[src/rtl/snake_rules.sv]
// snake_rules: game-rule engine for the VGA snake game.
// Produces the movement tick, places apples from an LFSR, keeps the score,
// latches game-over on a border hit or self-collision, and flags border pixels.
module snake_rules #(
    parameter int DIVIDER = 25_000_000,
    parameter int CELL    = 20,
    parameter int SEGS    = 20
) (
    input  logic                 clk,
    input  logic                 rst,
    input  logic [9:0]           snakex,
    input  logic [9:0]           snakey,
    input  logic [10*SEGS-1:0]   storex,
    input  logic [10*SEGS-1:0]   storey,
    input  logic [9:0]           x,
    input  logic [9:0]           y,
    output logic                 tick,
    output logic [9:0]           applex,
    output logic [9:0]           appley,
    output logic [7:0]           score,
    output logic                 game_over,
    output logic                 border
);

    localparam int              CW        = (DIVIDER > 1) ? $clog2(DIVIDER) : 1;
    localparam logic [CW-1:0]   CNT_LAST  = CW'(DIVIDER - 1);
    localparam logic [7:0]      SCORE_MAX = 8'(SEGS - 2);

    logic [CW-1:0]   cnt_reg;
    logic [CW-1:0]   cnt_next;
    logic [15:0]     lfsr_reg;
    logic [SEGS-1:0] seg_hit;
    logic            head_in_ring;
    logic            pix_in_ring;
    logic            collide;
    logic            eat;
    logic [4:0]      a_col;
    logic [4:0]      b_row;
    logic [9:0]      col_idx;
    logic [9:0]      row_idx;
    logic [9:0]      alt_idx;
    logic [9:0]      new_x;
    logic [9:0]      new_y;
    logic [9:0]      alt_x;
    logic [9:0]      place_x;

    // Border ring of the 640x480 play area; unsigned, so wrapped heads count too.
    function automatic logic in_ring(input logic [9:0] px, input logic [9:0] py);
        return (px < 10'd20) || (px >= 10'd620) || (py < 10'd20) || (py >= 10'd460);
    endfunction

    assign head_in_ring = in_ring(snakex, snakey);
    assign pix_in_ring  = in_ring(x, y);

    // Next value of the free-running tick counter.
    always_comb begin
        cnt_next = (cnt_reg == CNT_LAST) ? '0 : cnt_reg + CW'(1);
    end

    // Tick counter; the pulse is registered so it coincides with count DIVIDER-1.
    always_ff @(posedge clk) begin
        if (rst) begin
            cnt_reg <= '0;
            tick    <= 1'b0;
        end else begin
            cnt_reg <= cnt_next;
            tick    <= (cnt_next == CNT_LAST);
        end
    end

    // Fibonacci LFSR, taps 16,14,13,11, free-running every clock.
    always_ff @(posedge clk) begin
        if (rst) begin
            lfsr_reg <= 16'hACE1;
        end else begin
            lfsr_reg <= {lfsr_reg[14:0], lfsr_reg[15] ^ lfsr_reg[13] ^ lfsr_reg[12] ^ lfsr_reg[10]};
        end
    end

    // Candidate apple position: folds LFSR fields into 30 columns by 22 rows
    // inside the ring, shifting one column over if it would land on the head.
    always_comb begin
        a_col   = (lfsr_reg[4:0] >= 5'd30) ? lfsr_reg[4:0] - 5'd30 : lfsr_reg[4:0];
        b_row   = (lfsr_reg[9:5] >= 5'd22) ? lfsr_reg[9:5] - 5'd22 : lfsr_reg[9:5];
        col_idx = {5'd0, a_col} + 10'd1;
        row_idx = {5'd0, b_row} + 10'd1;
        alt_idx = (col_idx == 10'd30) ? 10'd1 : col_idx + 10'd1;
        new_x   = 10'(col_idx * CELL);
        new_y   = 10'(row_idx * CELL);
        alt_x   = 10'(alt_idx * CELL);
        place_x = ((new_x == snakex) && (new_y == snakey)) ? alt_x : new_x;
    end

    // Per-segment collision; segments beyond the first two only count once
    // the snake has grown far enough to reach them.
    genvar gi;
    generate
        for (gi = 0; gi < SEGS; gi++) begin : g_seg
            logic seg_active;
            if (gi < 2) begin : g_fixed
                assign seg_active = 1'b1;
            end else begin : g_grown
                assign seg_active = (score > 8'(gi - 2));
            end
            assign seg_hit[gi] = seg_active
                               && (snakex == storex[10*gi +: 10])
                               && (snakey == storey[10*gi +: 10]);
        end
    endgenerate

    assign collide = |seg_hit;
    assign eat     = (snakex == applex) && (snakey == appley) && !game_over;

    // Game state: sticky loss flag, score/apple on eat, registered border pixel.
    always_ff @(posedge clk) begin
        if (rst) begin
            score     <= 8'd0;
            applex    <= 10'd480;
            appley    <= 10'd280;
            game_over <= 1'b0;
            border    <= 1'b0;
        end else begin
            border <= pix_in_ring;
            if (head_in_ring || collide) begin
                game_over <= 1'b1;
            end
            if (eat) begin
                if (score < SCORE_MAX) begin
                    score <= score + 8'd1;
                end
                applex <= place_x;
                appley <= new_y;
            end
        end
    end

endmodule

[config.mk]
export PLATFORM = ihp-sg13g2
export DESIGN_NAME = snake_rules
export DESIGN_NICKNAME = d
export VERILOG_FILES = /design/src/rtl/snake_rules.sv
export SDC_FILE = /design/constraint.sdc
export NUM_CORES = 1
export LEC_CHECK = 0
export BUFFER_PORTS_ARGS = -buffer_cell sg13g2_buf_2
export CORE_MARGIN = 20
export CORE_UTILIZATION = 50
export DETAILED_ROUTE_END_ITERATION = 10
export GPL_ROUTABILITY_DRIVEN = 0
export PLACE_DENSITY = 0.86
export SETUP_SLACK_MARGIN = 0.2
export SYNTH_ARGS = -nofsm -noshare
export SYNTH_HDL_FRONTEND = slang
export SYNTH_SLANG_ARGS = --single-unit
[constraint.sdc]
create_clock -name clk -period 4.9 [get_ports clk]
set_input_delay 0.49 -clock clk [delete_from_list [all_inputs] [get_ports clk]]
set_output_delay 0.49 -clock clk [all_outputs]
set_load 0.01 [all_outputs]
== After elaboration in Yosys (flattened, before gate mapping) ==
Cells that the tools add are included.
Widths: inputs -> output; s select.

* Bits in registers: 70
* Output and inout bits: 31

* Add/sub/neg operators: 7
* Multiply operators: 3
* $lt $le $gt $ge: 29
* Equality and inequality tests: 47
* Mux-type cells: 5
* Bitwise gates (word level): 3
* Reductions and logical operators: 51

{| class="wikitable"
|+ Operators by type and width
! cell !! count
|-
| $eq 10x10->1 || 44
|-
| $gt 8x4->1 const B || 8
|-
| $eq 25x25->1 const B || 2
|-
| $logic_and 1x1->1 || 41
|-
| $lt 10x5->1 const B || 4
|-
| $gt 8x3->1 const B || 4
|-
| $add 25x1->25 const B || 1
|-
| $mux 25 || 1
|-
| $ge 10x10->1 const B || 2
|-
| $ge 10x9->1 const B || 2
|-
| $reduce_or 20->1 || 1
|-
| $gt 8x1->1 const B || 2
|-
| $gt 8x2->1 const B || 2
|-
| $gt 8x5->1 const B || 2
|-
| $mul 6x3->8 const B || 2
|-
| $add 5x1->6 const B || 2
|-
| $ge 5x5->1 const B || 2
|-
| $mux 10 || 1
|-
| $mux 5 || 2
|-
| $sub 5x5->5 const B || 2
|-
| $add 8x1->8 const B || 1
|-
| $lt 8x5->1 const B || 1
|-
| $mul 7x3->8 const B || 1
|-
| $add 6x1->7 const B || 1
|-
| 6 further kinds || 14
|}

== Logic depth before layout (Yosys ltp) ==
Gate-level depths: netlist of run 1.

* Depth after elaboration: 7
* Depth in mapped cells: 13

== Worst setup path before layout of run 1 ==
OpenSTA, ideal clock, no wires.

* Path kind: input to register
* Start: input port snakex[1]
* End: register applex[6]
* Library setup time: 0.139 ns
* Arrival: 1.919 ns
* Slack: 2.842 ns
* Stages: 12
* Buffers on the path: 3
* Cells stage by stage: buf_2 > or4_1 > nor4_1 > o21ai_1 > nor4_1 > and4_1 > buf_1 > nand4_1 > buf_2 > mux2_1 > or2_1 > a221oi_1

* Cells in the longest elaborated chain, start to end: 3
* Elaborated cells on any way between the ends: 6

{| class="wikitable"
|+ Ends and longest elaborated chain
! item !! line !! source
|-
| start, declared || 11 || <nowiki>input logic [9:0] snakex,</nowiki>
|-
| $eq 10x10->1, on equally long branches || 91, 112 ||
|-
| $logic_and 1x1->1, on equally long branches || 91, 112 ||
|-
| $mux 10 or $logic_and 1x1->1 (tied branches) || 91, 112 ||
|-
| end signal, assigned || 131 || <nowiki>applex <= place_x;</nowiki>
|-
| end, declared || 18 || <nowiki>output logic [9:0] applex,</nowiki>
|}

Parallel ways exist; a longest one is shown, timed or not.
A chain may end at the register's enable or synchronous reset.

== Final worst setup path of run 1 ==
* Start: input port snakex[0]
* End: register game_over

* Cells in the longest elaborated chain, start to end: 5
* Elaborated cells on any way between the ends: 65

{| class="wikitable"
|+ Ends and longest elaborated chain
! item !! line !! source
|-
| $lt 10x5->1 (tied with other cells) || 49 || <nowiki>return (px < 10'd20) || (px >= 10'd620) || (py < 10'd20) || (py >= 10'd460);</nowiki>
|-
| $logic_or 1x1->1 or $logic_and 1x1->1 (tied branches) || 49, 106 ||
|-
| $logic_or 1x1->1 or $logic_and 1x1->1 (tied branches) || 49, 107 ||
|-
| $logic_or 1x1->1 or $reduce_or 20->1 (tied branches) || 49, 111 ||
|-
| $logic_or 1x1->1 * || 124 || <nowiki>if (head_in_ring || collide) begin</nowiki>
|-
| end signal, assigned || 120 || <nowiki>game_over <= 1'b0;</nowiki>
|-
| end signal, assigned || 125 || <nowiki>game_over <= 1'b1;</nowiki>
|-
| end, declared || 21 || <nowiki>output logic game_over,</nowiki>
|}

Every way passes the cells marked *; elsewhere a longest branch is shown, timed or not.

==> results of run 1 <==
==> cells by family after synthesis <==
family / Yosys count
buffers and inverters: 129
AND/OR/NAND/NOR: 429
flip-flops: 67
multiplexers: 7
XOR/XNOR: 458
AO/OA/AOI/OAI: 111
other: 2
==> cells in the final DEF, fill, tap and decap left out, types with 2 or more instances in the layout <==
cell type | netlist | layout
mux2_1 | 6 | 6
a21o_1 | 9 | 9
dfrbpq_1 | 67 | 67
nor2b_1 | 27 | 27
or2_1 | 17 | 17
a221oi_1 | 13 | 13
buf_2 | 17 | 463
xor2_1 | 203 | 203
and3_1 | 3 | 3
a21oi_1 | 34 | 34
inv_1 | 19 | 32
nand4_1 | 73 | 73
and2_1 | 18 | 18
o21ai_1 | 41 | 41
nand2_1 | 51 | 51
buf_16 | 0 | 16
and4_1 | 5 | 5
nor2_1 | 70 | 70
nor2b_2 | 2 | 2
nor4_1 | 66 | 66
nand3_1 | 45 | 45
buf_1 | 77 | 94
nand2b_1 | 12 | 12
a22oi_1 | 14 | 14
or4_1 | 3 | 3
tielo | 1 | 5
xnor2_1 | 255 | 255
nor3_1 | 30 | 30
tiehi | 1 | 67
==> stage by stage <==
| step | hold slack, ns | setup slack [ns] | total power (uW) | util (%) |
|---|---|---|---|---|
| after floorplan | 0.246 | 2.84 | 1060 | - |
| after global placement | 0.249 | 2.27 | 1240 | 64.9 |
| after detailed placement | 0.249 | 2.25 | 1250 | 64.9 |
| after CTS | 0.257 | 2.54 | 1960 | 67.4 |
| after global routing | 0.263 | 2.35 | 2030 | 67.4 |
| final | 0.256 | 2.54 | 1960 | 67.4 |
==> metal layers <==
layer	part of all wire, %	vias to the layer above	wire length (um)
Metal1	-	5127	-
Metal2	44	4849	26600
Metal3	45	734	26700
Metal4	10	47	6000
Metal5	1.0	-	628
==> where the power goes <==
part	total, uW	switching (uW)	internal (uW)
Clock	698	202	496
Sequential	750	9.46	740
Combinational	513	256	257
Total	1960	467	1490
==> worst paths after layout <==
path,from,to,slack [ns],cells past startpoint
setup / recovery,snakex[0],game_over,2.54,12
hold reg to reg,lfsr_reg[11],lfsr_reg[12],0.26,1
setup reg to reg,lfsr_reg[3],applex[6],2.54,11
hold / removal,lfsr_reg[11],lfsr_reg[12],0.26,1
==> final cells by class <==
type | instances | area [sq um] | share of cell area [%]
multi-input combinational | 1005 | 11900 | 55.4
tie | 72 | 523 | 2.42
clock buffer | 17 | 749 | 3.47
clock inverter | 13 | 70.8 | 0.328
timing repair buffer | 557 | 4880 | 22.6
inverter | 20 | 111 | 0.513
sequential | 67 | 3280 | 15.2
==> key figures, run 1 <==
Power and ir drop
  • Power Density: 90.9 mW/mm^2
  • Leak pwr: 0.805 uW
  • Worst VDD drop: 0.00205 V

Clock network
  • Post-CTS setup buffers: 0
  • # resized after CTS: 0
  • Root buffer cell: buf_8
  • Clock sink count: 67
  • CTS tree: done
  • CTS Hold Bufs: 0
  • Clk slew on worst S/H paths: 0.03 ns
  • Clock buffer depth: 2
  • Worst-Skew Late Latency: 0.29 ns
  • H-Tree Depth: 4
  • Total CTS buffers: 17

Timing
  • Period minus WS final: 2.36 ns
  • Slew @ Worst Pin: 0.471 ns
  • Maximum clock rate: 424 MHz
  • Max Slew Vio Count: 0
  • Tcrit/Tclk final: 48.2%
  • RSZ-0062 raised after global routing: false
  • Max Clock Skew: 0.00471 ns
  • Setup violations, final: 0
  • Fin. Hold Viols: 0
  • Setup TNS: 0 ns
  • Max_slew headroom: 81.2%
  • Pins over their fanout limit: 1

Die
  • Die area: 0.0487 sq mm
  • Core Rows: 47
  • Chip Height: 221 um
  • # Taps: 0
  • Core area: 0.0320 sq mm
  • Initial Util: 51.0%
  • IO Pins: 473
  • Die width: 221 um

Layout
  • Fillers: 1569
  • Layout area overhead: 32.3%
  • Max FFs per register: 25
  • Nets@finish: 2182
  • Final non-filler cell total: 1751
  • ANT cells: 0
  • Cell area after layout: 0.0216 sq mm
  • Share of cells above drive strength 1: 27.9%

Critical path
  • CP Launch Type: input pin
  • CP required: 5.07 ns
  • Max incr delay on CP: 0.33 ns
  • Critical path class: input pin to flop
  • CP bufs+invs: 4
  • Crit-path cells: buf_2 -> buf_1 -> buf_1 -> buf_1 -> xor2_1 -> nor4_1 -> nand4_1 -> nor4_1 -> nor3_1 -> nand4_1 -> nor4_1 -> nor2_1
  • Worst setup EP type: flop
  • CP max-delay cell: buf_1
  • CP top delay family: simple AND/OR/NAND/NOR gates
  • Crit path arrival time: 2.53 ns
  • Crit-path max FO: 8

Logic synthesis
  • Synth warn: 1
  • Post-synth top area share: 22.7%
  • Cell taking the most area after synthesis: xnor2_1
  • Post-synthesis compound-gate area fraction: 6.96%
  • Top_reg_cell synth: dfrbpq_1
  • Most common cell in the netlist: xnor2_1
  • Synthesized instance count: 1203
  • Post-Syn Area: 0.0163 sq mm
  • XOR/XNOR Fraction of Synth Area: 40.8%
  • Simple-Gate Fraction of Synth Area: 24.6%
  • Mux contribution to synthesized area: 0.901%
  • #FFs+latches synth: 67
  • Most frequent cells after synthesis: xnor2_1 (255), xor2_1 (203), buf_1 (77)
  • Post-synthesis sequential area ratio: 20.1%
  • Unique masters post-synth: 39
  • Synth top area cells: xnor2_1 (23%), dfrbpq_1 (20%), xor2_1 (18%), nand4_1 (4.9%), nor4_1 (4.4%)
  • Syn avg cell area: 13.6 sq um
  • Combinational family with the most area after synthesis: XOR/XNOR gates

Routing
  • DRC: 0
  • 1st-iter DRT viols: 947
  • Drt wl/cell: 34.2 um
  • TritonRoute pass-1 iters: 4
  • Vias post-DR: 10757
  • Final wirelength: 60.0 mm
  • Post-route antenna net violation count: 0
  • Vias/cell: 6.14

Run status
  • Failing checks: max-fanout violations
  • Run status: complete, but fails checks

Placed design
  • Placed Area: 0.0207 sq mm
  • Post-DP HPWL: 52.0 mm
  • Dpl cells: 1721
  • PortBufs: 463

Global route
  • Vias in the first global route: 10073
  • Metal3 Use GR: 24.1%
  • Largest net degree at the start of global routing: 17
  • Global-route track usage on Metal2: 38.0%
  • First-pass GRT wire length: 83.0 mm
  • Metal4 usage: 1.76%
  • Tot GR Track Use: 15.7%
  • Layer with the highest usage: Metal2
  • Grt ovf: 0
  • Initial antenna violation count: 0

Min path
  • HP Class: flop to flop

Run
  • Max Cap Viol: 0
(Power assumes the default switching activity.)
==> run 2: changes to the inputs <==
==> constraint.sdc (replaced) <==
create_clock -name clk -period 2.45 [get_ports clk]
set_input_delay 0.245 -clock clk [delete_from_list [all_inputs] [get_ports clk]]
set_output_delay 0.245 -clock clk [all_outputs]
set_load 0.01 [all_outputs]
==> run 2 against run 1 <==
The run still ends with max-fanout violations unresolved. Flip-flop and latch count did not move. Sequential power rose by 100%. Clock power rose by 99%. Non-clock buffer count rose by 16. Global-route usage about the same. Critical path depth unchanged. Via count is 0.55% higher. Highest routed layer unchanged. First-iteration DRC count down 11%. Clock skew increased by 0.0032 ns.
==> key figures, run 2 (synthesis results as in run 1) <==
Run status
  • Run status: complete, but fails checks
  • Failing checks: max-fanout violations

Layout
  • Commonest non-fill, non-tap cells in the layout: buf_2 (480), xnor2_1 (255), xor2_1 (203)
  • Final non-filler cell total: 1767 (+0.91%)
  • Max FFs per register: 25 (unchanged)
  • Commonest non-fill, non-tap cell in the layout: buf_2
  • Share of cells above drive strength 1: 28.9% (+0.99 points)
  • ANT cells: 0 (unchanged)
  • Nets@finish: 2198 (+0.73%)
  • Util after Layout: 68.0% (+0.58 points)
  • Layout area overhead: 33.4%

Global route
  • Vias in the first global route: 10115 (+0.42%)
  • Tot GR Track Use: 15.6% (-0.020 points)
  • Initial antenna violation count: 0 (unchanged)
  • First-pass GRT wire length: 82.9 mm (about the same)
  • Grt ovf: 0 (unchanged)
  • Largest net degree at the start of global routing: 17 (unchanged)

Timing
  • Setup violations, final: 0 (unchanged)
  • Period minus WS final: 2.09 ns
  • Hold Slack: 0.157 ns (-0.0991 ns)
  • Slew @ Worst Pin: 0.392 ns (-0.0796 ns)
  • Max Slew Vio Count: 0 (unchanged)
  • Pins over their fanout limit: 1 (unchanged)
  • Maximum clock rate: 477 MHz
  • Tcrit/Tclk final: 85.5%
  • Max Clock Skew: 0.00790 ns (+0.00319 ns)
  • RSZ-0062 raised after global routing: false
  • Max_slew headroom: 84.4% (+3.2 points)
  • Setup TNS: 0 ns (unchanged)
  • Fin. Hold Viols: 0 (unchanged)

Routing
  • Post-route antenna net violation count: 0 (unchanged)
  • Vias/cell: 6.12 (-0.36%)
  • 1st-iter DRT viols: 842 (-11%)
  • Vias post-DR: 10816 (+0.55%)
  • Drt wl/cell: 34.0 um (-0.79%)
  • Final wirelength: 60.0 mm (+0.12%)
  • DRC: 0 (unchanged)
  • TritonRoute pass-1 iters: 4 (unchanged)

Critical path
  • CP required: 2.61 ns (-2.46 ns)
  • CP Capture Point: applex[7]
  • CP max-delay cell: and4_1
  • R2R depth: 12 (+1)
  • Worst setup EP type: flop
  • Max incr delay on CP: 0.25 ns (-0.08 ns)
  • Reg2reg start: lfsr_reg[3]
  • Reg2Reg Setup Slack: 0.36 ns (-2.18 ns)
  • CP top delay family: simple AND/OR/NAND/NOR gates
  • CP bufs+invs: 3 (-1)
  • Crit path arrival time: 2.26 ns (-0.27 ns)
  • CP Launch Point: lfsr_reg[3]
  • Critical path class: flop to flop
  • Reg2reg end: applex[7]
  • CP Launch Type: flop
  • Crit-path max FO: 8 (unchanged)
  • Crit-path cells: buf_2 -> buf_1 -> nand3_1 -> nand2_1 -> xnor2_1 -> nor4_1 -> and4_1 -> and3_1 -> buf_1 -> o21ai_1 -> mux2_1 -> o21ai_1
  • Worst path depth: 12 (unchanged)

Power and ir drop
  • Sequential group share of total power: 38.2% (about the same)
  • Logic pwr share: 26.5% (+0.3 points)
  • Power Density: 180 mW/mm^2 (+98%)
  • Sw Ratio: 23.6% (-0.16 points)
  • Clock power share: 35.3% (-0.3 points)
  • Sw power: 928 uW (+99%)
  • Worst VDD drop: 0.0130 V (+540%)
  • Design Power: 3920 uW (+100%)
  • Leak pwr: 0.784 uW (-2.6%)
  • Internal power: 3000 uW (+100%)

Clock network
  • Root buffer cell: buf_8
  • Clock buffer depth: 2 (unchanged)
  • CTS Hold Bufs: 0 (unchanged)
  • Clk slew on worst S/H paths: 0.03 ns (about the same)
  • H-Tree Depth: 4 (unchanged)
  • CTS tree: done
  • Total CTS buffers: 17 (unchanged)
  • Clock sink count: 67 (unchanged)
  • Worst-Skew Late Latency: 0.30 ns (about the same)

Min path
  • HP Class: input pin to flop

Die
  • Die width: 221 um (unchanged)
  • Core area: 0.0320 sq mm (unchanged)
  • Initial Util: 51.0% (unchanged)
  • Core Rows: 47 (unchanged)
  • # Taps: 0 (unchanged)
  • Chip Height: 221 um (unchanged)
  • Die area: 0.0487 sq mm (unchanged)
  • IO Pins: 473 (unchanged)

Placed design
  • PortBufs: 463 (unchanged)
  • Dpl cells: 1729 (+0.46%)
  • Post-DP HPWL: 52.3 mm (+0.45%)

Run
  • Max Cap Viol: 0 (unchanged)
run 2: changes by cell type in the layout (fill, tap and decap cells not counted):
cell,previous run,this run
dfrbpq_1,67,66
buf_1,94,89
buf_8,1,2
buf_4,0,3
buf_2,463,480
dfrbpq_2,0,1
run 2: per-stage QoR:
stage / area [sq um] / setup WS (ns)
final: 21800 / 0.355
after global routing: 21800 / 0.189
after CTS: 21700 / 0.209
after detailed placement: 20900 / 0.210
after global placement: 20900 / 0.257
after floorplan: 16800 / 0.637
run 2: area by class of cell:
cell class / instances / area, sq um
Sequential cell: 67 / 3280
Clock buffer: 17 / 749
Clock inverter: 13 / 70.8
Multi-Input combinational cell: 1005 / 11900
Inverter: 20 / 111
Tie cell: 72 / 523
Fill cell: 1606 / 10200
Timing Repair Buffer: 573 / 5070
run 2: power by group through the flow:
stage               clock [uW]  combinational, uW  sequential [uW]
floorplan                    0                622             1500
global placement             0                977             1510
detailed placement           0               1010             1510
CTS                       1410               1010             1500
global route              1450               1100             1500
finish                    1390               1040             1500
run 2: worst min path at each step:
stage / from / to / slack, ns / cells after the start
after CTS: rst / cnt_reg[17] / 0.14 / 2
after detailed placement: lfsr_reg[11] / lfsr_reg[12] / 0.26 / 1
final: rst / cnt_reg[17] / 0.16 / 2
after global routing: rst / cnt_reg[23] / 0.13 / 2
after floorplan: lfsr_reg[11] / lfsr_reg[12] / 0.25 / 1
after global placement: lfsr_reg[11] / lfsr_reg[12] / 0.25 / 1
run 2: worst register-to-register path: cells and delay by family, from the launching register on:
kind / cells / stage delay (ns)
xor gates and xnor gates: 1 / 0.09
and+or+nand+nor: 5 / 0.86
muxes: 1 / 0.13
DFF: 1 / 0.23
AOI/OAI and AO/OA: 2 / 0.19
buffers and inverters: 3 / 0.46
run 2: metal layers:
metal   track usage [%]  routed length, um  vias up
Metal1                -                  -     5156
Metal2             38.2              27600     4984
Metal3             24.4              27100      649
Metal4             1.32               4960       27
Metal5            0.237                327        -
run 2: timing repair:
item / in CTS / in global routing
setup buffers: 0 / 8
resized for setup: 0 / 1
setup endpoints to repair: 0 / 10
hold endpoints to repair: 0 / 0
